**src/rtl/jtdd_obj_dma_if.sv**
```systemverilog
// rtl/jtdd_obj_dma_if.sv - bus/handshake bundle between the object DMA and the shared RAMs
interface jtdd_obj_dma_if #(
  parameter int AW = 9,
  parameter int DW = 8
);
  logic          busrq;
  logic          busak;
  logic [AW-1:0] src_addr;
  logic [DW-1:0] src_din;
  logic [AW-1:0] dst_addr;
  logic [DW-1:0] dst_dout;
  logic          dst_we;

  // DMA engine side
  modport master (
    output busrq, src_addr, dst_addr, dst_dout, dst_we,
    input  busak, src_din
  );

  // CPU bus arbiter / RAM side
  modport slave (
    input  busrq, src_addr, dst_addr, dst_dout, dst_we,
    output busak, src_din
  );
endinterface

```
**src/rtl/jtdd_obj_dma.sv**
```systemverilog
// rtl/jtdd_obj_dma.sv - once-per-frame object RAM copy sequencer; optional irq/irq_ack via JTDD_OBJDMA_IRQ_EN
module jtdd_obj_dma #(
  parameter int AW  = 9,
  parameter int DW  = 8,
  parameter int LEN = 512
) (
  input  logic           clk,
  input  logic           rst,
  input  logic           pxl_cen,
  input  logic           VBL,
  input  logic           trig,
  jtdd_obj_dma_if.master bus,
  output logic           busy,
  output logic           done
`ifdef JTDD_OBJDMA_IRQ_EN
  ,
  output logic           irq,
  input  logic           irq_ack
`endif
);

  // Counters carry one extra bit so a full 2**AW transfer ends without wrapping
  localparam int CW = AW + 1;
  localparam logic [CW-1:0] LEN_C  = CW'(LEN);
  localparam logic [CW-1:0] LAST_C = CW'(LEN - 1);
  localparam logic [CW-1:0] ONE_C  = CW'(1);

  typedef enum logic [1:0] {
    IDLE = 2'd0,
    REQ  = 2'd1,
    COPY = 2'd2
  } state_t;

  state_t        state, state_nx;
  logic [CW-1:0] rd_cnt, rd_nx;
  logic [CW-1:0] wr_cnt, wr_nx;
  logic          rd_vld, vld_nx;
  logic          armed, armed_nx;
  logic          vbl_last;
  logic          vbl_rise;

  logic          busrq_c;
  logic [AW-1:0] src_addr_c;
  logic [AW-1:0] dst_addr_c;
  logic [DW-1:0] dst_dout_c;
  logic          dst_we_c;

  assign vbl_rise = VBL & ~vbl_last;

  // State, counters and arming flag; everything except armed moves only on pxl_cen
  always_ff @(posedge clk or posedge rst) begin
    if (rst) begin
      state    <= IDLE;
      rd_cnt   <= '0;
      wr_cnt   <= '0;
      rd_vld   <= 1'b0;
      armed    <= 1'b0;
      vbl_last <= 1'b0;
    end else begin
      armed <= armed_nx;
      if (pxl_cen) begin
        state    <= state_nx;
        rd_cnt   <= rd_nx;
        wr_cnt   <= wr_nx;
        rd_vld   <= vld_nx;
        vbl_last <= VBL;
      end
    end
  end

  // Next state, counter updates and bus outputs; write strobe and done are pxl_cen-wide
  always_comb begin
    state_nx   = state;
    rd_nx      = rd_cnt;
    wr_nx      = wr_cnt;
    vld_nx     = rd_vld;
    armed_nx   = armed;
    busrq_c    = 1'b0;
    busy       = 1'b0;
    done       = 1'b0;
    src_addr_c = '0;
    dst_addr_c = '0;
    dst_dout_c = '0;
    dst_we_c   = 1'b0;

    if (trig) armed_nx = 1'b1;

    case (state)
      IDLE: begin
        // trig arriving on the very clk of the edge counts as armed and is consumed here
        if (pxl_cen && vbl_rise && (armed || trig)) begin
          state_nx = REQ;
          armed_nx = 1'b0;
        end
      end

      REQ: begin
        busrq_c = 1'b1;
        busy    = 1'b1;
        if (pxl_cen && bus.busak) begin
          state_nx = COPY;
          rd_nx    = '0;
          wr_nx    = '0;
          vld_nx   = 1'b0;
        end
      end

      COPY: begin
        busrq_c    = 1'b1;
        busy       = 1'b1;
        src_addr_c = rd_cnt[AW-1:0];
        dst_addr_c = wr_cnt[AW-1:0];
        if (pxl_cen) begin
          if (bus.busak) begin
            // the read issued on the previous pxl_cen lands now
            if (rd_vld) begin
              dst_we_c   = 1'b1;
              dst_dout_c = bus.src_din;
              wr_nx      = wr_cnt + ONE_C;
              if (wr_cnt == LAST_C) begin
                done     = 1'b1;
                state_nx = IDLE;
              end
            end
            vld_nx = (rd_cnt < LEN_C);
            if (rd_cnt < LEN_C) rd_nx = rd_cnt + ONE_C;
          end else begin
            // bus taken back: drop the in-flight read and restart reading at the write pointer
            vld_nx = 1'b0;
            rd_nx  = wr_cnt;
          end
        end
      end

      default: state_nx = IDLE;
    endcase
  end

  assign bus.busrq    = busrq_c;
  assign bus.src_addr = src_addr_c;
  assign bus.dst_addr = dst_addr_c;
  assign bus.dst_dout = dst_dout_c;
  assign bus.dst_we   = dst_we_c;

`ifdef JTDD_OBJDMA_IRQ_EN
  // Sticky interrupt: set by done, cleared by an ack; set wins when both land together
  always_ff @(posedge clk or posedge rst) begin
    if (rst) begin
      irq <= 1'b0;
    end else if (done) begin
      irq <= 1'b1;
    end else if (irq_ack) begin
      irq <= 1'b0;
    end
  end
`endif

endmodule

```
**src/flat_wrapper.sv**
```systemverilog
// flat-port wrapper written by rule: the top's interface ports become plain ports
module jtdd_obj_dma_flat 
#(
  parameter int AW  = 9,
  parameter int DW  = 8,
  parameter int LEN = 512
)
  (clk, rst, pxl_cen, VBL, trig, busy, done, bus_busrq, bus_src_addr, bus_dst_addr, bus_dst_dout, bus_dst_we, bus_busak, bus_src_din);
  jtdd_obj_dma_if #(.AW(AW), .DW(DW)) bus_i ();
  input  logic clk;
  input  logic rst;
  input  logic pxl_cen;
  input  logic VBL;
  input  logic trig;
  output logic busy;
  output logic done;
  output wire logic [$bits(bus_i.busrq)-1:0] bus_busrq;
  output wire logic [$bits(bus_i.src_addr)-1:0] bus_src_addr;
  output wire logic [$bits(bus_i.dst_addr)-1:0] bus_dst_addr;
  output wire logic [$bits(bus_i.dst_dout)-1:0] bus_dst_dout;
  output wire logic [$bits(bus_i.dst_we)-1:0] bus_dst_we;
  input wire logic [$bits(bus_i.busak)-1:0] bus_busak;
  input wire logic [$bits(bus_i.src_din)-1:0] bus_src_din;
  assign bus_busrq = bus_i.busrq;
  assign bus_src_addr = bus_i.src_addr;
  assign bus_dst_addr = bus_i.dst_addr;
  assign bus_dst_dout = bus_i.dst_dout;
  assign bus_dst_we = bus_i.dst_we;
  assign bus_i.busak = bus_busak;
  assign bus_i.src_din = bus_src_din;
  jtdd_obj_dma #(.AW(AW), .DW(DW), .LEN(LEN)) u_core (.clk(clk), .rst(rst), .pxl_cen(pxl_cen), .VBL(VBL), .trig(trig), .bus(bus_i), .busy(busy), .done(done));
endmodule
```
**config.mk**
```make
export PLATFORM = asap7
export DESIGN_NAME = jtdd_obj_dma_flat
export DESIGN_NICKNAME = d
export VERILOG_FILES = /design/src/rtl/jtdd_obj_dma_if.sv /design/src/rtl/jtdd_obj_dma.sv /design/src/flat_wrapper.sv
export SDC_FILE = /design/constraint.sdc
export NUM_CORES = 1
export LEC_CHECK = 0
export ABC_AREA = 1
export BUFFER_PORTS_ARGS = -buffer_cell BUFx2_ASAP7_75t_R
export CAP_MARGIN = 20
export CORE_UTILIZATION = 48
export CORNER = BC
export CTS_CLUSTER_DIAMETER = 8
export DETAILED_ROUTE_END_ITERATION = 8
export PLACE_DENSITY = 0.81
export SYNTH_ARGS = -nofsm -noshare
export SYNTH_HDL_FRONTEND = slang
export SYNTH_SLANG_ARGS = --single-unit
```
**constraint.sdc**
```tcl
# times in ps, capacitances in fF
create_clock -name clk -period 265 [get_ports clk]
set_input_delay 26.5 -clock clk [delete_from_list [all_inputs] [get_ports clk]]
set_output_delay 26.5 -clock clk [all_outputs]
set_load 10 [all_outputs]
```
Word level (Yosys, flattened, before mapping)
Cells that the tools add are included.
{"block": "word_totals", "regBits": 25, "inputBits": 14, "output_inout_bits": 30, "wordCells": 66}
{"block": "op_classes", "n_addsub": 2, "magnitude_cmp": 1, "n_eq_ne": 9, "n_mux": 35, "bitwise": 2, "reduce_logical": 11}
{"operator": "10-bit 2-to-1 mux", "n": 5}
{"operator": "10-bit one-hot mux with 2 select lines", "n": 2}
{"operator": "8-bit 2-to-1 mux", "n": 4}
{"operator": "10-bit by 1-bit adder with 10-bit output, second input constant", "n": 2}
{"operator": "9-bit 2-to-1 mux", "n": 2}
{"operator": "1-bit 2-to-1 mux", "n": 15}
{"operator": "10-bit by 9-bit equality test with 1-bit output, second input constant", "n": 1}
{"operator": "10-bit less-than comparator, second input constant", "n": 1}
{"operator": "2-bit 2-to-1 mux", "n": 5}
{"operator": "2-bit by 1-bit != test with 1-bit output, second input constant", "n": 4}
{"operator": "2-bit one-hot mux with 3 select lines", "n": 1}
{"operator": "6-bit AND reduction", "n": 1}
{"operator": "5-bit AND reduction", "n": 1}
{"operator": "4-bit AND reduction", "n": 1}
{"operator": "1-bit logical AND", "n": 3}
{"operator": "3-bit by 2-bit != test with 1-bit output, second input constant", "n": 1}
{"operator": "3-bit AND reduction", "n": 1}
{"operator": "2-bit by 1-bit equality test with 1-bit output, second input constant", "n": 1}
{"operator": "2-bit equality test, second input constant", "n": 1}
{"operator": "2-bit zero test", "n": 1}
{"operator": "2-bit != test, second input constant", "n": 1}
{"operator": "1-bit one-hot mux with 2 select lines", "n": 1}
{"operator": "2-bit nonzero test", "n": 1}
{"operator": "2-bit OR reduction", "n": 1}
{"operator": "3 further kinds", "n": 3}

Longest topological paths before layout
Gate-level depths: netlist of run 1.
{"block": "logic_depth", "ltp_word": 6, "depth_mapped": 9, "mapped_depth_nobuf": 8}

Worst setup path after synthesis of run 1
No wires, ideal clock.
{"block": "synth_timing", "kind": "reg-to-output", "startpoint": "register u_core.state[0]", "endpoint": "output port bus_dst_dout[0]", "t_arrival_ps": 187.7, "required_ps": 238.5, "setup_slack_ps": 50.8, "stages_incl_launch_ff": 6, "n_path_buf": 1, "cell_sequence": "DFFASRHQNx1 INVx4 NOR2x2 AND4x1 BUFx2 AND2x2"}
{"block": "synth_between", "elab_chain_cells": 2}
{"element": "start, declared", "line_no": "jtdd_obj_dma.sv:34", "source": "state_t state, state_nx;"}
{"element": "start signal, assigned", "line_no": "jtdd_obj_dma.sv:62", "source": "state <= state_nx;"}
{"element": "2-bit equality test", "line_no": "jtdd_obj_dma.sv:88", "source": "case (state)"}
{"element": "8-bit 2-to-1 mux", "line_no": "jtdd_obj_dma.sv:88"}
{"element": "end, declared", "line_no": "flat_wrapper.sv:20", "source": "output wire logic [$bits(bus_i.dst_dout)-1:0] bus_dst_dout;"}
Every way passes these cells.

Final worst setup path of run 1
{"block": "layout_timing", "startpoint": "register u_core.state[0]", "endpoint": "output port done"}
{"block": "layout_between", "elab_chain_cells": 2}
{"element": "2-bit equality test", "line_no": "jtdd_obj_dma.sv:88"}
{"element": "1-bit 2-to-1 mux", "line_no": "jtdd_obj_dma.sv:88"}
{"element": "end, declared", "line_no": "flat_wrapper.sv:16", "source": "output logic done;"}
Every way passes these cells.

==> results of run 1 <==
[cells by family after synthesis]
family	count (synthesis)	share of synthesized area (%)
flip-flops	25	30.1
other	1	0.139
AND/OR/NAND/NOR	112	36.2
AO/OA/AOI/OAI	68	24.4
XOR/XNOR	2	1.02
buffers and inverters	41	8.16
[metal layers]
metal	part of all wire, %	wire [um]
M5	4.4	25
M6	0	0
M4	9.3	53
M7	0	0
M3	51	293
M2	35	199
[cell usage after synthesis]
| library cell | instances |
|---|---|
| BUFx6f | 1 |
| NAND3x1 | 7 |
| NAND2x2 | 11 |
| AND2x2 | 14 |
| AO21x1 | 8 |
| BUFx3 | 2 |
| NOR3x1 | 3 |
| INVx4 | 2 |
| INVx2 | 1 |
| OAI21x1 | 29 |
| XOR2x2 | 2 |
| OR2x2 | 1 |
| OA21x2 | 8 |
| AOI21x1 | 20 |
| NAND2x1 | 15 |
| NOR2x1 | 45 |
| AND3x1 | 10 |
| INVx3 | 1 |
| AND4x1 | 2 |
| AOI22x1 | 3 |
| TIEHIx1 | 1 |
| OR4x1 | 1 |
| BUFx2 | 8 |
| BUFx12f | 1 |
| NOR2x2 | 3 |
| DFFASRHQNx1 | 25 |
| INVx1 | 25 |
[flip-flops by register name, indices dropped and copies added, names as in the netlist]
| name | flops |
|---|---|
| u_core.state | 2 |
| u_core.vbl_last | 1 |
| u_core.wr_cnt | 10 |
| u_core.rd_vld | 1 |
| u_core.rd_cnt | 10 |
| u_core.armed | 1 |
[worst min path at each step]
stage | from | end | slack, ps | cells past startpoint
4_1_cts | VBL | u_core.vbl_last | 0.8 | 2
3_3_place_gp | VBL | u_core.vbl_last | 43 | 2
6_report | pxl_cen | u_core.vbl_last | 7 | 2
5_1_grt | pxl_cen | u_core.vbl_last | 5 | 2
2_1_floorplan | pxl_cen | u_core.vbl_last | 29 | 1
3_5_place_dp | VBL | u_core.vbl_last | 44 | 2
[timing repair]
item | CTS | global route
gates resized for setup | 0 | 0
hold buffers | 0 | 1
endpoints found under the setup margin | 0 | 1
hold endpoints to repair | 0 | 1
setup buffers | 0 | 1
[area by class of cell]
cell class | instances | area (um^2) | share of cell area [%]
Multi-Input combinational cell | 182 | 19.4 | 52.1
Sequential cell | 25 | 9.48 | 25.5
Timing Repair Buffer | 51 | 3.88 | 10.4
Tap cell | 58 | 1.69 | 4.55
Tie cell | 25 | 1.09 | 2.94
Inverter | 29 | 1.40 | 3.76
Clock buffer | 4 | 0.292 | 0.784
[per-stage QoR]
stage | util, % | instances
6_report | 59.1 | 374
5_1_grt | 59.1 | 374
4_1_cts | 58.8 | 372
3_5_place_dp | 58.3 | 368
3_3_place_gp | 58.3 | 368
2_1_floorplan | - | 273
[power groups by stage]
| stage | clock network [W] | registers, W | logic [W] |
|---|---|---|---|
| 3_5_place_dp | 0 | 0.000258 | 0.000620 |
| 5_1_grt | 0.0000679 | 0.000254 | 0.000650 |
| 3_3_place_gp | 0 | 0.000257 | 0.000616 |
| 4_1_cts | 0.0000657 | 0.000255 | 0.000621 |
| 2_1_floorplan | 0 | 0.000244 | 0.000571 |
| 6_report | 0.0000648 | 0.000251 | 0.000626 |
[worst reg2reg max path, stage by stage (launching register included)]
cell	delay, ps
DFFASRHQNx1	66
INVx4	16
NAND2x2	13
OAI21x1	24
INVx3	9
NAND2x2	18
NOR2x2	26
BUFx3	28
OAI21x1	10
==> results.py, run 1 <==
metrics = {
    "sta": {
        "fmaxAchievable_mhz": 3910,
        "min_period_over_period_pct": 96.6,
        "timing.hold.ws_ps": 6.75,
        "rsz0062_at_grt": "no",
        "fin_ws_ps": 9.12,
        "fin_crit_ps": 256,
        "setup_viol": 0,
        "slew_viol_final": 0,
        "timing_hold_violations_final": 0,
        "fin_skew_ps": 3.42,
        "max_slew.worst_pin.slew_ps": 161,
        "final.setup.tns_ps": 0,
        "maxSlewHeadroom_pct": 49.8,
    },
    "pwr": {
        "p_sw_w": 0.000558,
        "ir_worst_vdd_mv": 5.83,
        "powerDensity_nw_per_um2": 25300,
        "leakage_nw": 18.9,
        "power_w": 0.000941,
        "p_seq_share_pct": 26.6,
        "p_int_w": 0.000383,
        "pwr-share-clk_pct": 6.9,
        "netSwitchingFraction_pct": 59.3,
        "power_frac_comb_pct": 66.5,
    },
    "place": {
        "dpl_cell_area_um2": 36.8,
        "io_buffers": 43,
        "place_ws_ps": 49.3,
        "dp_hpwl_um": 457,
        "place.gp.congestion": 0.538,
    },
    "route": {
        "drt-pass1-iter-count": 4,
        "drc": 0,
        "drt_wl_total_um": 571,
        "drt_first_iter_violations": 18,
        "vias": 2244,
        "antenna_left": 0,
        "via_per_inst": 6.00,
        "post_drt_wl_per_cell_um": 1.53,
    },
    "floorplan": {
        "start_util_pct": 49.9,
        "fp-row-count": 29,
        "core_area_um2": 63.0,
        "die_h_um": 10.1,
        "top_level_ports": 44,
        "dieArea_um2": 102,
        "die_w_um": 10.1,
    },
    "finish": {
        "nets": 331,
        "drive_gt1_share_pct": 31.0,
        "syn_to_final_growth_pct": 18.3,
        "antenna_cells": 0,
        "final_cell_area_um2": 37.2,
        "nFillCells": 338,
        "final_common_cell": "BUFx2",
        "layout_common_cells": "BUFx2, NOR2x1, OAI21x1",
    },
    "logic_synthesis": {
        "avgSynthCellArea_um2": 0.126,
        "ys_seq_area_share_pct": 30.1,
        "netlist_area_um2": 31.5,
        "synth_top_cell_by_area": "DFFASRHQNx1",
        "synth_seq_cells": 25,
        "synthTopCellsByArea": "DFFASRHQNx1, NOR2x1, OAI21x1, AOI21x1, NAND2x2",
        "yosys_warnings": 1,
        "synthCells": 249,
        "synth_top_area_share_pct": 30.1,
        "synth.distinct_cells": 27,
    },
    "global_routing": {
        "grt_use_m3_pct": 15.3,
        "grt_use_total_pct": 7.28,
        "m4_usage_pct": 1.78,
        "grt_max_degree": 26,
        "grt_pass1_wl_um": 971,
        "grt_pass1_vias": 2160,
        "top_usage_layer": "M2",
        "grt_use_m2_pct": 16.0,
        "grt_overflow": 0,
    },
    "clock_tree": {
        "clockRootBuffer": "BUFx2",
        "cts_tree": "built",
        "clockBufferDepth": 2,
        "cts_buffers": 3,
        "clock_latency_ps": 37,
        "h-tree-depth": 1,
        "clk_pin_slew_ps": 31,
        "clkSinkCount": 25,
    },
    "setup_path": {
        "path_depth": 5,
        "r2r-end": "u_core.wr_cnt[4]",
        "cp.buffers_inverters": 2,
        "critPathSlowestCell": "DFFASRHQNx1",
        "crit_family": "simple AND/OR/NAND/NOR gates",
        "arrival_ps": 229,
        "path_class": "flop to output port",
        "crit_path_end_kind": "output port",
        "worst-path-max-fanout": 12,
        "reg2reg_depth": 8,
        "r2r-start": "u_core.state[0]",
        "critPathCapture": "done",
        "required_ps": 239,
        "crit_chain": "INVx4 > NOR2x2 > AND4x1 > AND3x1 > BUFx2",
        "r2r_slack_ps": 43,
        "slowest_delay_ps": 66,
        "critPathLaunchType": "flop",
        "cp-startpoint": "u_core.state[0]",
    },
    "worst_hold_path": {
        "hold_path.class": "primary input to flop",
    },
    "flow_run": {
        "maxCapViolations": 0,
    },
    "outcome": {
        "status": "complete, no violations",
    },
}
(Power assumes the default switching activity.)
==> inputs of run 2 (changes only) <==
--- a/config.mk
+++ b/config.mk
@@ -12,7 +12,8 @@
 export CORNER = BC
 export CTS_CLUSTER_DIAMETER = 8
 export DETAILED_ROUTE_END_ITERATION = 8
-export PLACE_DENSITY = 0.81
+export PLACE_DENSITY = 0.71
+export REMOVE_ABC_BUFFERS = 1
 export SYNTH_ARGS = -nofsm -noshare
 export SYNTH_HDL_FRONTEND = slang
 export SYNTH_SLANG_ARGS = --single-unit
==> run 2 against run 1 <==
Against the previous run: die area unchanged; sequential share of layout area decreased by 0.46 points; highest routed layer unchanged; cell count up 2.1%; sequential power about the same; utilization is 1.1 points higher.
==> results.py, run 2 (synthesis gave the netlist of run 1 again) <==
metrics = {
    "outcome": {
        "status": "complete, no violations",
    },
    "sta": {
        "setup_viol": 0,
        "fin_skew_ps": 3.93,
        "min_period_over_period_pct": 97.0,
        "max_slew.worst_pin.slew_ps": 163,
        "final.setup.tns_ps": 0,
        "timing.hold.ws_ps": 6.73,
        "timing_hold_violations_final": 0,
        "fin_crit_ps": 257,
        "maxSlewHeadroom_pct": 49.2,
        "fmaxAchievable_mhz": 3890,
        "rsz0062_at_grt": "no",
        "slew_viol_final": 0,
    },
    "setup_path": {
        "crit_chain": "NOR2x1 > NAND2x2 > NOR2x1 > NAND2x1 > INVx1 > AND3x1 > BUFx2",
        "worst-path-max-fanout": 6,
        "arrival_ps": 231,
        "slowest_delay_ps": 61,
        "crit_path_frequent_cell": "NOR2x1",
        "crit_path_end_kind": "output port",
        "path_class": "flop to output port",
        "critPathLaunchType": "flop",
        "critPathSlowestCell": "DFFASRHQNx1",
        "required_ps": 239,
    },
    "place": {
        "io_buffers": 43,
        "dp.cells": 369,
        "dp_hpwl_um": 475,
        "place.gp.congestion": 0.554,
    },
    "route": {
        "post_drt_wl_per_cell_um": 1.57,
        "via_per_inst": 6.02,
        "drt_wl_total_um": 601,
        "antenna_left": 0,
        "vias": 2301,
        "drc": 0,
        "drt_first_iter_violations": 22,
        "drt-pass1-iter-count": 4,
    },
    "floorplan": {
        "dieArea_um2": 102,
        "die_h_um": 10.1,
        "die_w_um": 10.1,
        "start_util_pct": 49.9,
        "fp-row-count": 29,
        "core_area_um2": 63.0,
        "top_level_ports": 44,
    },
    "clock_tree": {
        "h-tree-depth": 1,
        "clkSinkCount": 25,
        "clockRootBuffer": "BUFx2",
        "clock_latency_ps": 39,
        "clockBufferDepth": 2,
        "clk_pin_slew_ps": 35,
        "cts_tree": "built",
        "cts_buffers": 3,
    },
    "pwr": {
        "power_frac_comb_pct": 66.9,
        "powerDensity_nw_per_um2": 25400,
        "p_sw_w": 0.000569,
        "netSwitchingFraction_pct": 59.2,
        "ir_worst_vdd_mv": 4.55,
        "p_int_w": 0.000393,
        "leakage_nw": 19.8,
        "pwr-share-clk_pct": 7.0,
        "p_seq_share_pct": 26.1,
    },
    "finish": {
        "syn_to_final_growth_pct": 20.4,
        "final_common_cell": "BUFx2",
        "stdcell_count": 382,
        "reg.largest.list": "u_core.rd_cnt: 10 flops, u_core.wr_cnt: 10 flops, u_core.state: 2 flops",
        "nets": 339,
        "drive_gt1_share_pct": 32.7,
        "fin_util_pct": 60.1,
        "layout_common_cells": "BUFx2, NOR2x1, OAI21x1",
        "antenna_cells": 0,
    },
    "global_routing": {
        "grt_overflow": 0,
        "grt_max_degree": 26,
        "grt_pass1_wl_um": 953,
        "grt_pass1_vias": 2152,
        "grt_use_total_pct": 7.24,
    },
    "worst_hold_path": {
        "hold_path.class": "primary input to flop",
    },
    "flow_run": {
        "maxCapViolations": 0,
    },
}
[run 2: stage by stage]
| stage | total power (W) | instance area [um^2] | setup slack (ps) |
|---|---|---|---|
| global placement | 0.000876 | 36.8 | 43.1 |
| global route | 0.000996 | 37.9 | 0.140 |
| floorplan | 0.000770 | 31.3 | -14.5 |
| finish | 0.000962 | 37.9 | 7.86 |
| CTS | 0.000946 | 37.2 | 1.87 |
| detailed placement | 0.000880 | 36.8 | 41.6 |
[run 2: metal layers]
layer / wire (um) / GRT usage [%]
M2: 223 / 15.8
M3: 307 / 15.2
M4: 43 / 1.99
M5: 28 / 2.16
M6: 0 / 0
M7: 0 / 0
[run 2: area by class of cell]
class / count / area (um^2)
Fill cell: 376 / 25.1
Multi-Input combinational cell: 183 / 19.5
Clock inverter: 1 / 0.0875
Inverter: 29 / 1.40
Timing Repair Buffer: 58 / 4.43
Tie cell: 25 / 1.09
Sequential cell: 25 / 9.48
Tap cell: 58 / 1.69
Clock buffer: 3 / 0.219
[run 2: power groups by stage]
stage                     clock network, W  logic [W]  registers, W
after floorplan                          0   0.000519      0.000252
after global placement                   0   0.000617      0.000258
after detailed placement                 0   0.000621      0.000259
after CTS                        0.0000678   0.000623      0.000255
after global routing             0.0000710   0.000670      0.000255
final                            0.0000674   0.000643      0.000251
[run 2: what timing repair did]
| item | 4_1_cts | 5_1_grt |
|---|---|---|
| hold buffers | 1 | 0 |
| pin swaps | 0 | 1 |
| gates resized for setup | 1 | 0 |
| setup buffers | 0 | 7 |
| endpoints found under the setup margin | 9 | 9 |
| hold endpoints to repair | 1 | 0 |
| cloned | 0 | 1 |
[run 2: worst paths after layout]
path	from	end	slack, ps	cells past startpoint
max in group asynchronous	rst	u_core.rd_cnt[9]	215	2
min in group asynchronous	rst	u_core.wr_cnt[5]	23	2
min	pxl_cen	u_core.vbl_last	7	2
max reg2reg	u_core.state[0]	u_core.wr_cnt[9]	42	8
min reg2reg	u_core.wr_cnt[9]	u_core.wr_cnt[9]	46	1
max	u_core.wr_cnt[3]	done	8	7
[run 2: worst max-delay path: cells and delay by family, from the launching register on]
family	cells	cell delay, ps
flip-flops	1	61
buffers and inverters	2	34
AND/OR/NAND/NOR	5	93
